Note: the PDK is modified. The flow below ran on ASAP7 with modified .lib files, in which the cells' delays, pin capacitances and power were randomly rescaled. The results are therefore not those of the original ASAP7. The other PDK files (.lef, .gds, wire RC) are unchanged.

## src/rtl/score_bcd_counter.sv

```systemverilog
// Catch-The-LED score keeper: hit/miss rising edges become +1/-1 on a packed BCD score.
// Optional high-score register enabled by defining HIGH_SCORE_EN.
module score_bcd_counter #(
   parameter int DIGITS = 2
) (
   input  logic                clk,
   input  logic                rst_n,
   input  logic                clear,
   input  logic                enable,
   input  logic                hit,
   input  logic                miss,
   output logic [4*DIGITS-1:0] score_digits,
   output logic                score_max,
   output logic                changed,
   output logic [4*DIGITS-1:0] hi_digits
);

   localparam int W = 4 * DIGITS;
   localparam logic [W-1:0] ALL_NINES = {DIGITS{4'h9}};

   logic         hit_q, miss_q;
   logic [W-1:0] score_q, score_d;
   logic [W-1:0] score_inc, score_dec;
   logic         score_max_q, changed_q, changed_d;
   logic         inc, dec, at_max, at_zero;

   assign inc     = hit & ~hit_q;
   assign dec     = miss & ~miss_q;
   assign at_max  = (score_q == ALL_NINES);
   assign at_zero = (score_q == '0);

   // Per-digit BCD ripple: a 9 wraps to 0 and carries into the next digit.
   always_comb begin : bcd_inc
      logic carry;
      carry     = 1'b1;
      score_inc = score_q;
      for (int i = 0; i < DIGITS; i++) begin
         if (carry) begin
            if (score_q[4*i +: 4] == 4'd9) begin
               score_inc[4*i +: 4] = 4'd0;
            end else begin
               score_inc[4*i +: 4] = score_q[4*i +: 4] + 4'd1;
               carry               = 1'b0;
            end
         end
      end
   end

   always_comb begin : bcd_dec
      logic borrow;
      borrow    = 1'b1;
      score_dec = score_q;
      for (int i = 0; i < DIGITS; i++) begin
         if (borrow) begin
            if (score_q[4*i +: 4] == 4'd0) begin
               score_dec[4*i +: 4] = 4'd9;
            end else begin
               score_dec[4*i +: 4] = score_q[4*i +: 4] - 4'd1;
               borrow              = 1'b0;
            end
         end
      end
   end

   always_comb begin : next_score
      score_d   = score_q;
      changed_d = 1'b0;
      if (clear) begin
         score_d   = '0;
         changed_d = ~at_zero;
      end else if (enable) begin
         if (inc && !dec && !at_max) begin
            score_d   = score_inc;
            changed_d = 1'b1;
         end else if (dec && !inc && !at_zero) begin
            score_d   = score_dec;
            changed_d = 1'b1;
         end
      end
   end

   // Edge-detect history resets high so a button held through reset never scores.
   always_ff @(posedge clk) begin
      if (!rst_n) begin
         hit_q       <= 1'b1;
         miss_q      <= 1'b1;
         score_q     <= '0;
         score_max_q <= 1'b0;
         changed_q   <= 1'b0;
      end else begin
         hit_q       <= hit;
         miss_q      <= miss;
         score_q     <= score_d;
         score_max_q <= (score_d == ALL_NINES);
         changed_q   <= changed_d;
      end
   end

   assign score_digits = score_q;
   assign score_max    = score_max_q;
   assign changed      = changed_q;

`ifdef HIGH_SCORE_EN
   logic [W-1:0] hi_q;

   // Valid BCD orders the same as unsigned binary, so a plain compare is numeric.
   always_ff @(posedge clk) begin
      if (!rst_n) begin
         hi_q <= '0;
      end else if (score_q > hi_q) begin
         hi_q <= score_q;
      end
   end

   assign hi_digits = hi_q;
`else
   assign hi_digits = '0;
`endif

endmodule

```

## config.mk

```make
export PLATFORM = asap7
export DESIGN_NAME = score_bcd_counter
export DESIGN_NICKNAME = d
export VERILOG_FILES = /design/src/rtl/score_bcd_counter.sv
export SDC_FILE = /design/constraint.sdc
export NUM_CORES = 1
export LEC_CHECK = 0
export BUFFER_PORTS_ARGS = -buffer_cell BUFx2_ASAP7_75t_R
export CAP_MARGIN = 30
export CELL_PAD_IN_SITES_DETAIL_PLACEMENT = 0
export CELL_PAD_IN_SITES_GLOBAL_PLACEMENT = 2
export CORE_UTILIZATION = 34
export CORNER = TC
export CTS_BUF_LIST = BUFx2_ASAP7_75t_R
export CTS_CLUSTER_DIAMETER = 8
export DETAILED_ROUTE_END_ITERATION = 8
export PLACE_DENSITY_LB_ADDON = 0.12
export SYNTH_ARGS = -nofsm -noshare
export SYNTH_HDL_FRONTEND = slang
export SYNTH_SLANG_ARGS = --single-unit
export TC_NLDM_LIB_FILES = /design/modified/asap7sc7p5t_AO_RVT_TT_nldm_211120.lib /design/modified/asap7sc7p5t_INVBUF_RVT_TT_nldm_220122.lib /design/modified/asap7sc7p5t_OA_RVT_TT_nldm_211120.lib /design/modified/asap7sc7p5t_SIMPLE_RVT_TT_nldm_211120.lib /design/modified/asap7sc7p5t_SEQ_RVT_TT_nldm_220123.lib
```

## constraint.sdc

```tcl
# times in ps, capacitances in fF
create_clock -name clk -period 370 [get_ports clk]
set_input_delay 55.5 -clock clk [delete_from_list [all_inputs] [get_ports clk]]
set_output_delay 55.5 -clock clk [all_outputs]
set_load 2 [all_outputs]
```

## asap7_excerpts/config.mk

```make
# Some lines of asap7/config.mk
# The design's config.mk overrides what is set with ?=.
export DONT_USE_CELLS          = *x1p*_ASAP7* *xp*_ASAP7*
export DONT_USE_CELLS          += SDF* ICG*
export MIN_ROUTING_LAYER       ?= M2
export MIN_CLK_ROUTING_LAYER   ?= M4
export MAX_ROUTING_LAYER       ?= M7
```

## asap7_excerpts/tech.lef

```lef
# Some lines of asap7/lef/asap7_tech_1x_201209.lef
LAYER M2
  TYPE ROUTING ;
  DIRECTION HORIZONTAL ;
  WIDTH 0.018 ;
  PITCH 0.045 0.036 ;
END M2
LAYER M3
  TYPE ROUTING ;
  DIRECTION VERTICAL ;
  PITCH 0.036 ;
  WIDTH 0.018 ;
END M3
LAYER M4
  TYPE ROUTING ;
  DIRECTION HORIZONTAL ;
  PITCH 0.048 ;
  WIDTH 0.024 ;
END M4
LAYER M5
  TYPE ROUTING ;
  DIRECTION VERTICAL ;
  PITCH 0.048 ;
  WIDTH 0.024 ;
END M5
LAYER M6
  TYPE ROUTING ;
  DIRECTION HORIZONTAL ;
  PITCH 0.064 ;
  WIDTH 0.032 ;
END M6
LAYER M7
  TYPE ROUTING ;
  DIRECTION VERTICAL ;
  PITCH 0.064 ;
  WIDTH 0.032 ;
  TYPE ROUTING ;
  DIRECTION VERTICAL ;
END M7
# Some lines of asap7/lef/asap7sc7p5t_28_R_1x_220121a.lef
SITE asap7sc7p5t
  CLASS CORE ;
  SIZE 0.054 BY 0.270 ;
END asap7sc7p5t
```

## asap7_excerpts/setRC.tcl

```tcl
# Some lines of asap7/setRC.tcl
# Resistance in kohm and capacitance in fF, per um of wire. Final timing uses extracted values instead.
set_layer_rc -layer M2 -resistance 4.62311E-02 -capacitance 1.84542E-01
set_layer_rc -layer M3 -resistance 3.63251E-02 -capacitance 1.53955E-01
set_layer_rc -layer M4 -resistance 2.03083E-02 -capacitance 1.89434E-01
set_layer_rc -layer M5 -resistance 1.93005E-02 -capacitance 1.71593E-01
set_layer_rc -layer M6 -resistance 1.18619E-02 -capacitance 1.76146E-01
set_layer_rc -layer M7 -resistance 1.25311E-02 -capacitance 1.47030E-01
set_wire_rc -signal -resistance 3.23151E-02 -capacitance 1.73323E-01
set_wire_rc -clock -resistance 5.13971E-02 -capacitance 1.44549E-01
```

## asap7_excerpts/modified/cells.lib

```liberty
/* modified .lib: these are not the original PDK's values */
/* An excerpt, not the whole library; the values are the modified ones that the flow read. Cells:
   for some kinds of gate, the type with the most total area after synthesis of run 1. Some cells of
   the worst setup path after layout of run 1 are included. Delay tables are given for some arcs of
   that path, cut to the rows and columns near its slews and loads. Where several tables fit an
   arc's edges, the slowest sets its delay; tables that set no delay on this path are left out.
   Further tables are examples, with their first few index points only. All files have the units and
   conditions of the first. Other cells, attributes and tables are omitted. */
/* /design/modified/asap7sc7p5t_AO_RVT_TT_nldm_211120.lib (modified) */
library (asap7sc7p5t_AO_RVT_TT_nldm_211120) {
  delay_model : table_lookup;
  capacitive_load_unit (1,ff);
  leakage_power_unit : "1pW";
  time_unit : "1ps";
  voltage_unit : "1V";
  nom_voltage : 0.7;
  lu_table_template (delay_template_7x7_x1) {
    variable_1 : input_net_transition;
    variable_2 : total_output_net_capacitance;
  }
  cell (AO21x1_ASAP7_75t_R) {
    area : 0.08748;
    leakage_power () {
      value : 89.7864;
    }
    pin (Y) {
      direction : output;
      function : "(A1 * A2) + (B)";
      timing () {
        related_pin : "A2";
        timing_sense : positive_unate;
        timing_type : combinational;
        cell_fall (delay_template_7x7_x1) {
          index_1 ("20, 40, 80");
          index_2 ("0.72, 1.44, 2.88, 5.76");
          values ( \
            "21.4715, 24.2424, 29.0425, 37.9383", \
            "26.014, 28.9038, 33.871, 42.7929", \
            "32.3238, 35.3109, 40.3448, 49.4466" \
          );
        }
      }
    }
    pin (A1) {
      direction : input;
      capacitance : 0.722832;
    }
    pin (A2) {
      direction : input;
      capacitance : 0.741026;
    }
    pin (B) {
      direction : input;
      capacitance : 0.741958;
    }
  }
}
/* /design/modified/asap7sc7p5t_INVBUF_RVT_TT_nldm_220122.lib (modified) */
library (asap7sc7p5t_INVBUF_RVT_TT_nldm_211120) {
  lu_table_template (delay_template_7x7_x1) {
    variable_1 : input_net_transition;
    variable_2 : total_output_net_capacitance;
  }
  power_lut_template (power_template_7x7_x1) {
    variable_1 : input_transition_time;
    variable_2 : total_output_net_capacitance;
  }
  cell (BUFx2_ASAP7_75t_R) {
    area : 0.0729;
    leakage_power () {
      value : 143.247;
    }
    pin (Y) {
      direction : output;
      function : "A";
      timing () {
        related_pin : "A";
        timing_sense : positive_unate;
        timing_type : combinational;
        cell_rise (delay_template_7x7_x1) {
          index_1 ("5, 10, 20");
          index_2 ("1.44, 2.88, 5.76");
          values ( \
            "16.1108, 19.265, 24.949", \
            "17.8019, 20.8899, 26.678", \
            "20.8752, 23.9841, 29.643" \
          );
        }
      }
      internal_power () {
        related_pin : "A";
        rise_power (power_template_7x7_x1) {
          index_1 ("5, 10, 20");
          index_2 ("1.44, 2.88");
          values ( \
            "0.158152, 0.165715", \
            "0.154835, 0.16177", \
            "0.147931, 0.152358" \
          );
        }
      }
    }
    pin (A) {
      direction : input;
      capacitance : 0.721277;
    }
  }
  cell (INVx1_ASAP7_75t_R) {
    area : 0.04374;
    leakage_power () {
      value : 34.2764;
    }
    pin (Y) {
      direction : output;
      function : "!A";
      timing () {
        related_pin : "A";
        timing_sense : negative_unate;
        timing_type : combinational;
        cell_fall (delay_template_7x7_x1) {
          index_1 ("20, 40, 80, 160");
          index_2 ("1.44, 2.88");
          values ( \
            "12.8393, 17.6656", \
            "17.1097, 23.5999", \
            "22.7692, 31.8687", \
            "29.9893, 42.5909" \
          );
        }
      }
    }
    pin (A) {
      direction : input;
      capacitance : 0.787309;
    }
  }
}
/* /design/modified/asap7sc7p5t_OA_RVT_TT_nldm_211120.lib (modified) */
library (asap7sc7p5t_OA_RVT_TT_nldm_211120) {
  lu_table_template (delay_template_7x7_x1) {
    variable_1 : input_net_transition;
    variable_2 : total_output_net_capacitance;
  }
  cell (OA21x2_ASAP7_75t_R) {
    area : 0.10206;
    leakage_power () {
      value : 152.927;
    }
    pin (Y) {
      direction : output;
      function : "(A1 * B) + (A2 * B)";
      timing () {
        related_pin : "A1";
        timing_sense : positive_unate;
        timing_type : combinational;
        cell_fall (delay_template_7x7_x1) {
          index_1 ("20, 40");
          index_2 ("1.44, 2.88, 5.76");
          values ( \
            "31.7865, 35.7801, 42.3903", \
            "37.0746, 41.0959, 47.7533" \
          );
        }
      }
    }
    pin (A1) {
      direction : input;
      capacitance : 0.621246;
    }
    pin (A2) {
      direction : input;
      capacitance : 0.655078;
    }
    pin (B) {
      direction : input;
      capacitance : 0.641372;
    }
  }
}
/* /design/modified/asap7sc7p5t_SIMPLE_RVT_TT_nldm_211120.lib (modified) */
library (asap7sc7p5t_SIMPLE_RVT_TT_nldm_211120) {
  lu_table_template (delay_template_7x7_x1) {
    variable_1 : input_net_transition;
    variable_2 : total_output_net_capacitance;
  }
  power_lut_template (power_template_7x7_x1) {
    variable_1 : input_transition_time;
    variable_2 : total_output_net_capacitance;
  }
  cell (AND2x2_ASAP7_75t_R) {
    area : 0.08748;
    leakage_power () {
      value : 164.765;
    }
    pin (Y) {
      direction : output;
      function : "(A * B)";
      internal_power () {
        related_pin : "B";
        rise_power (power_template_7x7_x1) {
          index_1 ("5, 10");
          index_2 ("1.44, 2.88");
          values ( \
            "0.236381, 0.247082", \
            "0.231815, 0.242399" \
          );
        }
      }
    }
    pin (A) {
      direction : input;
      capacitance : 0.536492;
    }
    pin (B) {
      direction : input;
      capacitance : 0.584217;
    }
  }
  cell (AND5x1_ASAP7_75t_R) {
    area : 0.11664;
    pin (Y) {
      direction : output;
      function : "(A * B * C * D * E)";
      timing () {
        related_pin : "E";
        timing_sense : positive_unate;
        timing_type : combinational;
        cell_rise (delay_template_7x7_x1) {
          index_1 ("5, 10, 20, 40");
          index_2 ("5.76, 11.52, 23.04");
          values ( \
            "50.33, 69.8765, 107.781", \
            "51.142, 70.6825, 108.591", \
            "52.463, 71.9969, 109.898", \
            "54.5817, 74.131, 112.038" \
          );
        }
      }
    }
    pin (A) {
      direction : input;
      capacitance : 0.572154;
    }
    pin (B) {
      direction : input;
      capacitance : 0.519105;
    }
    pin (C) {
      direction : input;
      capacitance : 0.518075;
    }
    pin (D) {
      direction : input;
      capacitance : 0.519672;
    }
    pin (E) {
      direction : input;
      capacitance : 0.560577;
    }
  }
  cell (NAND2x1_ASAP7_75t_R) {
    area : 0.08748;
    leakage_power () {
      value : 60.2154;
    }
    pin (Y) {
      direction : output;
      function : "(!A) + (!B)";
      timing () {
        related_pin : "A";
        timing_sense : negative_unate;
        timing_type : combinational;
        cell_rise (delay_template_7x7_x1) {
          index_1 ("5, 10, 20");
          index_2 ("0.72, 1.44");
          values ( \
            "12.245, 15.7427", \
            "14.2691, 17.8817", \
            "18.5858, 22.1303" \
          );
        }
      }
    }
    pin (A) {
      direction : input;
      capacitance : 1.32685;
    }
    pin (B) {
      direction : input;
      capacitance : 1.32704;
    }
  }
  cell (NOR2x1_ASAP7_75t_R) {
    area : 0.08748;
    leakage_power () {
      value : 96.0135;
    }
    pin (Y) {
      direction : output;
      function : "(!A * !B)";
      timing () {
        related_pin : "A";
        timing_sense : negative_unate;
        timing_type : combinational;
        cell_rise (delay_template_7x7_x1) {
          index_1 ("5, 10, 20");
          index_2 ("0.72, 1.44, 2.88");
          values ( \
            "11.0154, 14.3454, 20.9054", \
            "12.8, 16.1562, 22.7504", \
            "15.6334, 19.3681, 25.9976" \
          );
        }
      }
    }
    pin (A) {
      direction : input;
      capacitance : 1.3218;
    }
    pin (B) {
      direction : input;
      capacitance : 1.34268;
    }
  }
  cell (OR3x1_ASAP7_75t_R) {
    area : 0.08748;
    leakage_power () {
      value : 68.1627;
    }
    pin (Y) {
      direction : output;
      function : "(A) + (B) + (C)";
    }
    pin (A) {
      direction : input;
      capacitance : 0.644745;
    }
    pin (B) {
      direction : input;
      capacitance : 0.602838;
    }
    pin (C) {
      direction : input;
      capacitance : 0.603149;
    }
  }
  cell (OR4x1_ASAP7_75t_R) {
    area : 0.10206;
    pin (Y) {
      direction : output;
      function : "(A) + (B) + (C) + (D)";
      timing () {
        related_pin : "B";
        timing_sense : positive_unate;
        timing_type : combinational;
        cell_fall (delay_template_7x7_x1) {
          index_1 ("20, 40, 80");
          index_2 ("2.88, 5.76, 11.52");
          values ( \
            "31.8111, 39.101, 52.1084", \
            "34.8916, 42.1733, 55.1516", \
            "39.9231, 47.4089, 60.5224" \
          );
        }
      }
    }
    pin (A) {
      direction : input;
      capacitance : 0.649831;
    }
    pin (B) {
      direction : input;
      capacitance : 0.601522;
    }
    pin (C) {
      direction : input;
      capacitance : 0.597077;
    }
    pin (D) {
      direction : input;
      capacitance : 0.618283;
    }
  }
  cell (TIELOx1_ASAP7_75t_R) {
    area : 0.04374;
    leakage_power () {
      value : 1.44036;
    }
    pin (L) {
      direction : output;
      function : "0";
    }
  }
  cell (XNOR2x1_ASAP7_75t_R) {
    area : 0.17496;
    leakage_power () {
      value : 297.405;
    }
    pin (Y) {
      direction : output;
      function : "(A * B) + (!A * !B)";
    }
    pin (A) {
      direction : input;
      capacitance : 1.76269;
    }
    pin (B) {
      direction : input;
      capacitance : 1.75897;
    }
  }
  cell (XNOR2x2_ASAP7_75t_R) {
    area : 0.16038;
    pin (Y) {
      direction : output;
      function : "(A * B) + (!A * !B)";
      timing () {
        related_pin : "B";
        timing_sense : negative_unate;
        timing_type : combinational;
        when : "!A";
        cell_rise (delay_template_7x7_x1) {
          index_1 ("20, 40");
          index_2 ("1.44, 2.88");
          values ( \
            "30.4316, 33.5055", \
            "35.0322, 38.1032" \
          );
        }
      }
    }
    pin (A) {
      direction : input;
      capacitance : 1.12828;
    }
    pin (B) {
      direction : input;
      capacitance : 1.0908;
    }
  }
}
/* /design/modified/asap7sc7p5t_SEQ_RVT_TT_nldm_220123.lib (modified) */
library (asap7sc7p5t_SEQ_RVT_TT_nldm_220123) {
  lu_table_template (delay_template_7x7) {
    variable_1 : input_net_transition;
    variable_2 : total_output_net_capacitance;
  }
  power_lut_template (passive_power_template_7x1) {
    variable_1 : input_transition_time;
  }
  cell (DFFHQNx1_ASAP7_75t_R) {
    area : 0.2916;
    leakage_power () {
      value : 261.9;
    }
    pin (QN) {
      direction : output;
      function : "IQN";
      timing () {
        related_pin : "CLK";
        timing_sense : non_unate;
        timing_type : rising_edge;
        cell_rise (delay_template_7x7) {
          index_1 ("10, 20, 40");
          index_2 ("2.88, 5.76, 11.52");
          values ( \
            "47.2994, 57.5449, 75.7437", \
            "49.8087, 60.055, 78.2536", \
            "53.9734, 64.2164, 82.4254" \
          );
        }
      }
    }
    pin (CLK) {
      direction : input;
      capacitance : 0.474736;
      internal_power () {
        when : "(!D * !QN)";
        fall_power (passive_power_template_7x1) {
          index_1 ("5, 10, 20");
          values ( \
            "0.585314, 0.581813, 0.575796" \
          );
        }
      }
    }
    pin (D) {
      direction : input;
      capacitance : 0.558822;
    }
    ff (IQN,IQNN) {
      clocked_on : "CLK";
      next_state : "!D";
    }
  }
}
```

The following results are with the modified .lib, not the original.
---- Yosys cells after proc, flatten, opt, wreduce, memory -nomap -nowiden ----
Cells that the tools add are included.
word-level totals
  flip-flop bits (word level) ............. 12
  input port bits ......................... 6
  output and inout port bits .............. 18
  logic and storage cells ................. 45
cells by class
  $add $sub $neg .......................... 4
  eq/ne operators ......................... 4
  muxes and demuxes ....................... 16
  bitwise logic cells ..................... 5
  reductions and logical operators ........ 11
operators with widths
  cell                                              count
  2-to-1 mux 8 bit                                  4
  2-to-1 mux 4 bit                                  6
  equality test 8 bit, second input constant        2
  adder 4 x 1 -> 4 bit, second input constant       2
  equality test 4 bit, second input constant        2
  zero test 4 bit                                   2
  zero test 8 bit                                   1
  subtractor 4 x 1 -> 4 bit, second input constant  2
  2-to-1 mux 1 bit                                  6
  logical AND 1 bit                                 4
  zero test 1 bit                                   4
  NOT 1 bit                                         3
  AND 1 bit                                         2

---- Longest topological paths before layout ----
Gate-level depths: netlist of run 1.
  word-level depth ........................ 10
  depth in mapped cells ................... 8
  gate-level depth less buffers ........... 7

---- Least setup slack after synthesis of run 1 ----
OpenSTA, ideal clock, no wires.
  kind .................................... reg-to-reg
  from .................................... register score_q[6], in the netlist score_digits[6]
  to ...................................... register score_max_q, in the netlist score_max
  setup time .............................. 15.5 ps
  arrival time ............................ 274.2 ps
  data required time ...................... 354.5 ps
  path slack .............................. 80.3 ps
  stages on the path, launching flop included .. 8
  path buffers ............................ 0
  period minus slack after synthesis ...... 289.7 ps
  cell sequence ........................... DFFHQNx1 INVx2 OR4x1 OA21x2 AO21x1 XNOR2x2 AND5x1 AND5x2
on the way
  cells in the longest elaborated chain, start to end .. 8
RTL lines
  what                                                          line    text
  start: declaration                                            22      logic [W-1:0] score_q, score_d;
  start signal: assignment                                      93      score_q <= score_d;
  subtractor 4 x 1 -> 4 bit (tied with other cells)             58      score_dec[4*i +: 4] = score_q[4*i +: 4] - 4'd1;
  2-to-1 mux 4 bit / zero test 1 bit (equally long branches)    55, 75
  2-to-1 mux 4 bit / logical AND 1 bit (equally long branches)  54, 75
  2-to-1 mux 8 bit                                              75      end else if (dec && !inc && !at_zero) begin
  2-to-1 mux 8 bit                                              72      if (inc && !dec && !at_max) begin
  2-to-1 mux 8 bit *                                            71      end else if (enable) begin
  2-to-1 mux 8 bit *                                            68      if (clear) begin
  equality test 8 bit *                                         94      score_max_q <= (score_d == ALL_NINES);
  end signal: assignment                                        94
  end: declaration                                              24      logic score_max_q, changed_q, changed_d;
Mark *: on every way between the ends. The rest lies on a longest branch, timed or not.
A chain may end at the register's enable or synchronous reset.

---- Final worst setup path of run 1 ----
  from .................................... register score_q[1], in the netlist score_digits[1]
  to ...................................... register score_max_q, in the netlist score_max
on the way
  cells in the longest elaborated chain, start to end .. 8
RTL lines
  what                                                               line
  branches (longest 5 deep; another with subtractor 4 x 1 -> 4 bit)  n/a
  2-to-1 mux 8 bit *                                                 71
  2-to-1 mux 8 bit *                                                 68
  equality test 8 bit *                                              94
Mark *: on every way between the ends.

---- Use of the excerpt's cells after synthesis of run 1 ----
instances and area
  cell                           count  total area (sq um)
  DFFHQNx1                       12     3.499
  AND2x2                         9      0.787
  BUFx2                          10     0.729
  OA21x2                         7      0.714
  AO21x1                         7      0.612
  INVx1                          14     0.612
  NAND2x1                        6      0.525
  OR3x1                          6      0.525
  NOR2x1                         5      0.437
  AND5x1                         3      0.350
  OR4x1                          3      0.306
  XNOR2x1                        1      0.175
  XNOR2x2                        1      0.160
  TIELOx1                        1      0.044
  types not in the excerpt (18)  36     4.549
  all cells                      121    14.026

---- Cell delays on the worst setup path of the routed design of run 1 ----
Extracted parasitics: loads include the wires, and delays are computed at the effective capacitance, not at the whole load.
start of the path
  kind .................................... reg-to-reg
  launch clock arrival .................... 38.9 ps
arc by arc
  cell      pins       transitions   input wire delay (ps)  input slew (ps)  fanout  load capacitance (fF)  arc delay (ps)  arrival at the output (ps)
  DFFHQNx1  CLK -> QN  rise -> rise  0.0                    20.0             11      8.68                   68.8            107.8
  INVx1     A -> Y     rise -> fall  0.8                    68.5             4       2.81                   29.0            137.6
  OR4x1     B -> Y     fall -> fall  0.2                    33.4             4       3.49                   35.3            173.0
  OA21x2    A1 -> Y    fall -> fall  0.2                    22.5             5       5.04                   41.1            214.4
  AO21x1    A2 -> Y    fall -> fall  0.5                    28.2             3       2.80                   30.6            245.5
  XNOR2x2   B -> Y     fall -> rise  0.2                    22.5             2       1.56                   31.2            277.0
  AND5x1    E -> Y     rise -> rise  0.1                    12.4             1       1.08                   35.6            312.7
  AND5x2    E -> Y     rise -> rise  0.0                    16.1             1       0.62                   33.4            346.2
at the end point
  arrival time ............................ 346.2 ps
  data required time ...................... 400.1 ps
  path slack .............................. 53.9 ps

The following results are with the modified .lib, not the original.
==> key figures, run 1 <==
Status
  • Outcome: finished, final reports clean

Global routing
  • Vias in the first global route: 999
  • First-pass GRT wire length: 477 µm
  • GRT Total Usage: 5.37%
  • Largest net degree at the start of global routing: 12
  • GRT Residual Overflow: 0

Layout
  • Filler cells: 232
  • Final nets: 143
  • # diodes: 0
  • Share of layout cells above drive strength 1: 34.6%
  • Final instance area: 16.1 µm²
  • Core Util, Final: 40.7%
  • Area growth syn-to-layout: 14.8%

Place
  • Placed standard-cell area: 15.8 µm²
  • Placer Congestion: 0.485
  • Final HPWL DP: 243 µm
  • Port Buf Inserts: 15

Synthesis
  • Compound-Gate Fraction of Synth Area: 19.6%
  • Synth top area cells: DFFHQNx1, AND2x2, BUFx2
  • Largest area contributor in the netlist: DFFHQNx1
  • Synth unique cells: 32
  • FFs w/ async S/R, synth: 0%
  • Post-synthesis adder-cell area fraction: 0%
  • Top_reg_cell synth: DFFHQNx1
  • XOR/XNOR Fraction of Synth Area: 3.53%
  • Largest family of logic cells by synthesized area: simple AND/OR/NAND/NOR gates
  • Cell Area, Synth: 14.0 µm²
  • Syn avg cell area: 0.116 µm²
  • Synth Instances: 121
  • Synth warn: 1
  • Simple-gate portion of the synthesized area: 38.9%
  • Yosys top cell area share: 24.9%
  • Synthesized flop and latch total: 12
  • Seq/Total Area, Yosys: 24.9%

Die
  • Io pins: 24
  • Die footprint: 70.9 µm²
  • Die H: 8.42 µm
  • Starting Density: 35.4%
  • Core footprint: 39.6 µm²
  • Core Rows: 23
  • Die outline width: 8.42 µm

Setup path
  • CP max stage delay: 69 ps
  • WP data arrival: 346 ps
  • Critical Path End Type: flip-flop
  • Crit path cell chain: INVx1 -> OR4x1 -> OA21x2 -> AO21x1 -> XNOR2x2 -> AND5x1 -> AND5x2
  • Worst path bufs/invs: 1
  • Crit Path Class: reg2reg
  • CP delay by family, top: simple AND/OR/NAND/NOR gates
  • Slowest-stage cell, CP: DFFHQNx1
  • Startpoint types: flip-flop
  • CP Max Fanout: 11
  • CP Data Required Time: 400 ps

STA
  • Setup tns final: 0 ps
  • Final Skew: 2.76 ps
  • RSZ-0062 raised after global routing: no
  • Worst slew margin relative to its limit: 74.4%
  • Slew @ Worst Pin: 81.9 ps
  • Count of final setup violators: 0
  • Final Cycle Share: 85.4%
  • Slew Limit Fails: 0
  • Final Hold Viols: 0
  • Peak Freq: 3160 MHz
  • Final min period: 316 ps

Worst hold path
  • HP Class: in2reg

Power and ir drop
  • Peak VDD IR: 1.84 mV
  • Pwr/cell area: 5100 nW/µm²
  • Pwr Total: 0.0821 mW
  • Leakage: 13.4 nW

Drt
  • Via density: 5.99
  • First-pass iteration count of the detailed router: 2
  • M3 WL: 136 µm
  • Antenna viol nets, final: 0
  • Routed length on M2: 119 µm
  • Avg WL per Cell: 1.64 µm
  • Drt total wl: 298 µm
  • DR WL M4: 27 µm
  • Vias: 1,091
  • DRC viols: 0
  • DR iter-0 viols: 17

Clock network
  • TritonCTS Sinks: 12
  • H-tree lvl count: 1
  • Num CTS Buffers: 3
  • # hold bufs at CTS: 0
  • CTS tree: built
  • Postcts setup bufs: 0
  • Clock slew at reported path FFs: 21 ps
  • # resized after CTS: 0
  • Skew-Pair Late Insertion Delay: 39 ps
  • Clock Root Buffer: BUFx2
  • Max clock buf depth: 2

Flow run
  • Maxcap violations: 0
## cells in the mapped netlist (4+ instances only)
cell,n
INVx1,14
DFFHQNx1,12
BUFx2,10
AND2x2,9
AO21x1,7
OA21x2,7
NAND2x1,6
OR3x1,6
AND3x1,5
NOR2x1,5
OAI21x1,4
## power breakdown
group | total (mW) | internal [mW] | leakage, nW | switching (mW)
Combinational | 0.0197 | 0.00884 | 10.1 | 0.0108
Clock | 0.0209 | 0.00815 | 0.232 | 0.0127
Sequential | 0.0416 | 0.0401 | 3.02 | 0.00150
Total | 0.0821 | 0.0571 | 13.4 | 0.0250
## worst register-to-register path: stages, from the launching register on
cell and delay (ps):
DFFHQNx1 69, INVx1 30, OR4x1 35, OA21x2 41, AO21x1 31, XNOR2x2 31
AND5x1 36, AND5x2 33
## metal layers
| layer | global-route usage (%) | part of all wire, % |
|---|---|---|
| M6 | 0 | 0 |
| M3 | 9.96 | 46 |
| M7 | 0 | 0 |
| M2 | 12.5 | 40 |
| M5 | 1.70 | 4.7 |
| M4 | 2.22 | 9.1 |
## stage by stage
stage	std cells	worst slack, ps	hold slack [ps]
6_report	182	53.9	33.1
5_1_grt	182	44.6	30.4
4_1_cts	182	54.2	32.2
3_5_place_dp	178	48.8	77.3
3_3_place_gp	178	47.8	77.2
2_1_floorplan	128	80.3	61.1
## area by class of cell
cell class | count | area, µm² | area share [%]
multi-input cells | 80 | 8.70 | 54.1
clock buffers | 3 | 0.219 | 1.36
repair buffers | 16 | 1.18 | 7.34
flip-flops and latches | 12 | 3.50 | 21.7
inverters | 16 | 0.758 | 4.71
tie cells | 8 | 0.350 | 2.17
well taps | 46 | 1.34 | 8.33
clock inverters | 1 | 0.0437 | 0.272
## state kept, by name, indices dropped and copies added (netlist names)
register and cells:
changed 1, hit_q 1, miss_q 1, score_digits 8, score_max 1
## final timing paths
| check | start | end | slack [ps] | cells after the start |
|---|---|---|---|---|
| hold reg to reg | score_digits[3] | score_digits[3] | 77 | 2 |
| setup reg to reg | score_digits[1] | score_max | 54 | 7 |
| setup / recovery | score_digits[1] | score_max | 54 | 7 |
| hold / removal | miss | miss_q | 33 | 2 |
## kinds of logic (layout without fill, tap and decap cells)
family                 count (synthesis)  count (layout)
flip-flops                            12              12
AO/OA/AOI/OAI                         25              25
other                                  1               8
AND/OR/NAND/NOR                       52              52
XOR/XNOR                               3               3
buffers and inverters                 28              36
## layout by cell type, fill, tap and decap left out, types with 2 or more instances in the layout
cell type and instances:
NOR2x1 5, OAI21x1 4, OR3x1 6, OR5x1 3, NAND2x1 6, OR2x2 3
BUFx2 18, AND5x2 2, AND3x1 5, AND2x2 9, AO221x1 3, AND4x1 3
OR4x1 3, INVx1 15, AOI21x1 2, AND5x1 3, TIELOx1 8, DFFHQNx1 12
AO21x1 7, OA21x2 7
No activity file was read; power rests on OpenSTA's default activity.
==> run 2: changes to the inputs <==
--- a/config.mk
+++ b/config.mk
@@ -9,12 +9,13 @@
 export CAP_MARGIN = 30
 export CELL_PAD_IN_SITES_DETAIL_PLACEMENT = 0
 export CELL_PAD_IN_SITES_GLOBAL_PLACEMENT = 2
+export CORE_ASPECT_RATIO = 0.7
 export CORE_UTILIZATION = 34
 export CORNER = TC
 export CTS_BUF_LIST = BUFx2_ASAP7_75t_R
 export CTS_CLUSTER_DIAMETER = 8
 export DETAILED_ROUTE_END_ITERATION = 8
-export PLACE_DENSITY_LB_ADDON = 0.12
+export PLACE_DENSITY_LB_ADDON = 0.15
 export SYNTH_ARGS = -nofsm -noshare
 export SYNTH_HDL_FRONTEND = slang
 export SYNTH_SLANG_ARGS = --single-unit
==> constraint.sdc (replaced) <==
# times in ps, capacitances in fF
create_clock -name clk -period 370 [get_ports clk]
set_input_delay 55.5 -clock clk [delete_from_list [all_inputs] [get_ports clk]]
set_output_delay 55.5 -clock clk [all_outputs]
set_load 0.5 [all_outputs]
The following results are with the modified .lib, not the original.
==> run 2 against run 1 <==
Cell count is 4.4% lower. Clock skew shrank 0.37 ps. Hold slack improved by 0.57 ps. Register-to-register slack better by 4 ps. Critical path depth unchanged. Critical path type unchanged. Highest routed layer unchanged.
==> key figures, run 2 (synthesis gave the netlist of run 1 again) <==
Drt
  • DR WL M4: 29 µm
  • Avg WL per Cell: 1.63 µm
  • DR iter-0 viols: 29
  • Vias: 1,096
  • Routed length on M2: 125 µm
  • Via density: 6.30
  • DRC viols: 0
  • M3 WL: 119 µm
  • Antenna viol nets, final: 0
  • Drt total wl: 283 µm
  • First-pass iteration count of the detailed router: 2

Setup path
  • CP max stage delay: 68 ps
  • Startpoint types: flip-flop
  • Crit Path Class: reg2reg
  • Crit path cell chain: INVx1 -> OR4x1 -> OA21x2 -> AO21x1 -> XNOR2x2 -> AND5x1 -> AND5x2
  • CP Data Required Time: 402 ps
  • CP Max Fanout: 11
  • Critical Path End Type: flip-flop
  • WP data arrival: 344 ps
  • Slowest-stage cell, CP: DFFHQNx1

Clock network
  • Postcts setup bufs: 0
  • Max clock buf depth: 2
  • Skew-Pair Late Insertion Delay: 39 ps
  • H-tree lvl count: 1
  • Num CTS Buffers: 3
  • # hold bufs at CTS: 0
  • Clock slew at reported path FFs: 21 ps
  • CTS tree: built
  • # resized after CTS: 0
  • Clock Root Buffer: BUFx2
  • TritonCTS Sinks: 12

STA
  • Count of final setup violators: 0
  • Final Skew: 2.39 ps
  • Peak Freq: 3210 MHz
  • Final Cycle Share: 84.2%
  • Worst Slack Setup Final: 58.3 ps
  • Final min period: 312 ps
  • Slew @ Worst Pin: 79.5 ps
  • RSZ-0062 raised after global routing: no
  • Slew Limit Fails: 0
  • Worst slew margin relative to its limit: 75.2%
  • Final Hold Viols: 0
  • Setup tns final: 0 ps

Flow run
  • Maxcap violations: 0

Global routing
  • GRT Total Usage: 5.15%
  • First-pass GRT wire length: 457 µm
  • GRT Residual Overflow: 0
  • Vias in the first global route: 995
  • Largest net degree at the start of global routing: 12

Die
  • Die outline width: 9.68 µm
  • Io pins: 24
  • Die H: 7.37 µm
  • Core Rows: 19
  • Die footprint: 71.3 µm²
  • Starting Density: 35.9%
  • Core footprint: 39.1 µm²

Worst hold path
  • HP Class: in2reg

Place
  • Placer Congestion: 0.517
  • Post-Place Setup Slack: 49.5 ps
  • Final HPWL DP: 243 µm
  • Port Buf Inserts: 15
  • Placed standard-cell area: 15.6 µm²

Layout
  • Area growth syn-to-layout: 13.1%
  • Most frequent cells in the layout: BUFx2, INVx1, DFFHQNx1, AND2x2, TIELOx1
  • Final instance area: 15.9 µm²
  • Filler cells: 217
  • Largest register FFs: 8
  • Final nets: 143
  • # diodes: 0
  • Share of layout cells above drive strength 1: 34.6%
  • Commonest non-fill, non-tap cell in the layout: BUFx2

Power and ir drop
  • Pwr/cell area: 5120 nW/µm²
  • Leakage: 13.4 nW
  • Pwr Total: 0.0813 mW
  • Peak VDD IR: 1.24 mV

Status
  • Outcome: finished, final reports clean
run 2: final cells by class:
| class | count | area, µm² | area share (%) |
|---|---|---|---|
| multi-input cells | 80 | 8.70 | 54.9 |
| flip-flops and latches | 12 | 3.50 | 22.1 |
| repair buffers | 16 | 1.18 | 7.44 |
| well taps | 38 | 1.11 | 6.99 |
| inverters | 16 | 0.758 | 4.78 |
| tie cells | 8 | 0.350 | 2.21 |
| clock buffers | 3 | 0.219 | 1.38 |
| clock inverters | 1 | 0.0437 | 0.276 |
run 2: where the power goes:
group	switching [mW]	internal [mW]	leakage, nW
Clock	0.0131	0.00815	0.232
Sequential	0.00152	0.0401	3.02
Combinational	0.00963	0.00884	10.1
Total	0.0242	0.0571	13.4
run 2: path summary, 6_finish.rpt:
check                                startpoint              end  slack, ps  cells past startpoint
worst max-delay path            score_digits[1]        score_max         58                      7
worst min-delay path                       miss           miss_q         34                      2
worst max register to register  score_digits[1]        score_max         58                      7
worst min register to register  score_digits[3]  score_digits[3]         79                      2
run 2: per-stage QoR:
step / hold slack [ps] / instances / util (%)
after global placement: 77.3 / 170 / 39.9
after floorplan: 61.1 / 128 / -
after global routing: 31.9 / 174 / 40.6
final: 33.7 / 174 / 40.6
after CTS: 33.1 / 174 / 40.6
after detailed placement: 77.6 / 170 / 39.9
run 2: routing by layer:
metal / GRT usage [%] / share of wire [%]
M7: 0 / 0
M6: 0 / 0
M5: 1.60 / 3.2
M4: 2.01 / 10
M3: 9.22 / 42
M2: 12.4 / 44
run 2: critical path: cells and delay by family (launching register included):
family          cells  cell delay [ps]
compound gates      2               72
xor+xnor            1               31
buf+inv             1               28
flops               1               68
simple gates        3              104
==> run 3: changes to the inputs <==
--- a/config.mk
+++ b/config.mk
@@ -10,7 +10,7 @@
 export CELL_PAD_IN_SITES_DETAIL_PLACEMENT = 0
 export CELL_PAD_IN_SITES_GLOBAL_PLACEMENT = 2
 export CORE_ASPECT_RATIO = 0.7
-export CORE_UTILIZATION = 34
+export CORE_UTILIZATION = 31
 export CORNER = TC
 export CTS_BUF_LIST = BUFx2_ASAP7_75t_R
 export CTS_CLUSTER_DIAMETER = 8
==> constraint.sdc (replaced) <==
# times in ps, capacitances in fF
create_clock -name clk -period 285 [get_ports clk]
set_input_delay 42.75 -clock clk [delete_from_list [all_inputs] [get_ports clk]]
set_output_delay 42.75 -clock clk [all_outputs]
set_load 0.5 [all_outputs]
The following results are with the modified .lib, not the original.
==> run 3 against run 2 <==
Sequential share of layout area down 2.0 points. Hold slack got worse by 12 ps. Via count is 6.3% higher. Routed wire length grew 6.7%. Sequential power increased by 28%. Setup slack lost 53 ps. Final area rose by 10%. Critical path depth did not move. Utilization barely moved. Flip-flop and latch count did not move. Critical endpoint unchanged. Largest cell class unchanged. Highest routed layer unchanged.
==> key figures, run 3 (synthesis gave the netlist of run 1 again) <==
Drt
  • Avg WL per Cell: 1.56 µm
  • DR WL M4: 31 µm
  • Routed length on M2: 135 µm
  • First-pass iteration count of the detailed router: 4
  • Antenna viol nets, final: 0
  • DRC viols: 0
  • Via density: 6.04
  • M3 WL: 128 µm
  • Vias: 1,165
  • DR iter-0 viols: 13
  • Drt total wl: 302 µm
  • Max Used Layer: M5

Layout
  • Most frequent cells in the layout: BUFx2, BUFx3, INVx1, DFFHQNx1, AND2x2
  • Filler cells: 242
  • Finished Layout Cells: 193
  • Share of layout cells above drive strength 1: 43.1%
  • # diodes: 0
  • Commonest non-fill, non-tap cell in the layout: BUFx2
  • Core Util, Final: 40.6%
  • Largest register FFs: 8
  • Area growth syn-to-layout: 24.8%
  • Final nets: 160

Setup path
  • R2R Path End: score_max
  • Crit path cell chain: INVx1 -> OR4x1 -> OA21x2 -> AO21x1 -> XNOR2x2 -> AND5x1 -> AND5x2
  • Worst setup startpoint: score_digits[1]
  • Worst path bufs/invs: 1
  • CP delay by family, top: simple AND/OR/NAND/NOR gates
  • CP Data Required Time: 317 ps
  • Critical Path End Type: flip-flop
  • CP max stage delay: 55 ps
  • Reg2reg path depth: 7
  • FF-to-FF setup slack: 5 ps
  • Worst Setup EP: score_max
  • Startpoint types: flip-flop
  • Slowest-stage cell, CP: DFFHQNx1
  • RR Startpoint: score_digits[1]
  • WP data arrival: 312 ps
  • CP Max Fanout: 5
  • Critical Path Stages: 7
  • Crit Path Class: reg2reg

Place
  • Post-Place Setup Slack: -4.34 ps
  • Port Buf Inserts: 15
  • Final HPWL DP: 261 µm
  • Placer Congestion: 0.544
  • Dpl cells: 189

STA
  • Worst slew margin relative to its limit: 82.1%
  • Final Cycle Share: 98.1%
  • Count of final setup violators: 0
  • RSZ-0062 raised after global routing: no
  • Slew @ Worst Pin: 57.4 ps
  • Final min period: 280 ps
  • Worst Slack Setup Final: 5.37 ps
  • Final Skew: 3.30 ps
  • Peak Freq: 3580 MHz
  • Slew Limit Fails: 0
  • Final Hold Viols: 0

Flow run
  • Maxcap violations: 0

Global routing
  • Largest net degree at the start of global routing: 10
  • GRT Total Usage: 4.96%
  • GRT Residual Overflow: 0
  • Vias in the first global route: 1,072
  • First-pass GRT wire length: 489 µm

Die
  • Core footprint: 43.2 µm²
  • Die H: 7.63 µm
  • Io pins: 24
  • Core Rows: 20
  • Die footprint: 76.6 µm²
  • Starting Density: 32.5%
  • Die outline width: 10.0 µm

Clock network
  • # hold bufs at CTS: 0
  • Num CTS Buffers: 3
  • H-tree lvl count: 1
  • Postcts setup bufs: 0
  • Skew-Pair Late Insertion Delay: 39 ps
  • Clock slew at reported path FFs: 22 ps
  • Max clock buf depth: 2
  • CTS tree: built
  • # resized after CTS: 0
  • Clock Root Buffer: BUFx2
  • TritonCTS Sinks: 12

Power and ir drop
  • Leakage: 16.8 nW
  • Pwr/cell area: 6340 nW/µm²
  • Pwr Total: 0.111 mW
  • Peak VDD IR: 2.05 mV

Status
  • Outcome: finished, final reports clean

Worst hold path
  • HP Class: in2reg
  • Hold path depth: 2
[run 3: changes by cell type in the layout (fill, tap and decap cells not counted), sizes merged]
cell,delta
BUF,+18
INV,-1
[run 3: final cells by class]
type	instances	area [µm²]	share of cell area, %
Sequential cell	12	3.51	20.1
Inverter	16	0.758	4.33
Tie cell	8	0.350	2.00
Clock buffer	4	0.292	1.67
Timing Repair Buffer	33	2.73	15.6
Multi-Input combinational cell	80	8.70	49.7
Tap cell	40	1.17	6.66
[run 3: worst register-to-register path, stage by stage, from the launching register on]
cell and delay [ps]:
DFFHQNx1 55, INVx1 18, OR4x1 34, OA21x2 38, AO21x1 27, XNOR2x2 31, AND5x1 36, AND5x2 33
[run 3: how the worst min path moves through the flow]
stage | from | slack, ps | to
after detailed placement | miss | 65 | miss_q
final | miss | 22 | miss_q
after CTS | miss | 21 | miss_q
after global placement | miss | 65 | miss_q
after floorplan | hit | 48 | hit_q
after global routing | miss | 19 | miss_q
[run 3: metrics by stage]
step | instance area [µm²] | setup TNS (ps) | hold slack (ps)
4_1_cts | 17.5 | 0 | 21.1
5_1_grt | 17.5 | 0 | 19.4
3_5_place_dp | 17.2 | -4.34 | 64.6
6_report | 17.5 | 0 | 21.8
2_1_floorplan | 14.3 | 0 | 48.4
3_3_place_gp | 17.2 | -3.78 | 64.7
[run 3: metal layers]
metal | GRT usage (%) | up-vias
M1 | - | 471
M2 | 12.4 | 598
M3 | 8.98 | 84
M4 | 1.82 | 12
M5 | 1.02 | 0
M6 | 0 | 0
M7 | 0 | -
[run 3: where the power goes]
group / switching (mW) / internal, mW / total (mW)
sequential: 0.00123 / 0.0520 / 0.0533
clock: 0.0167 / 0.0130 / 0.0296
combinational: 0.0142 / 0.0138 / 0.0281
total: 0.0321 / 0.0788 / 0.111
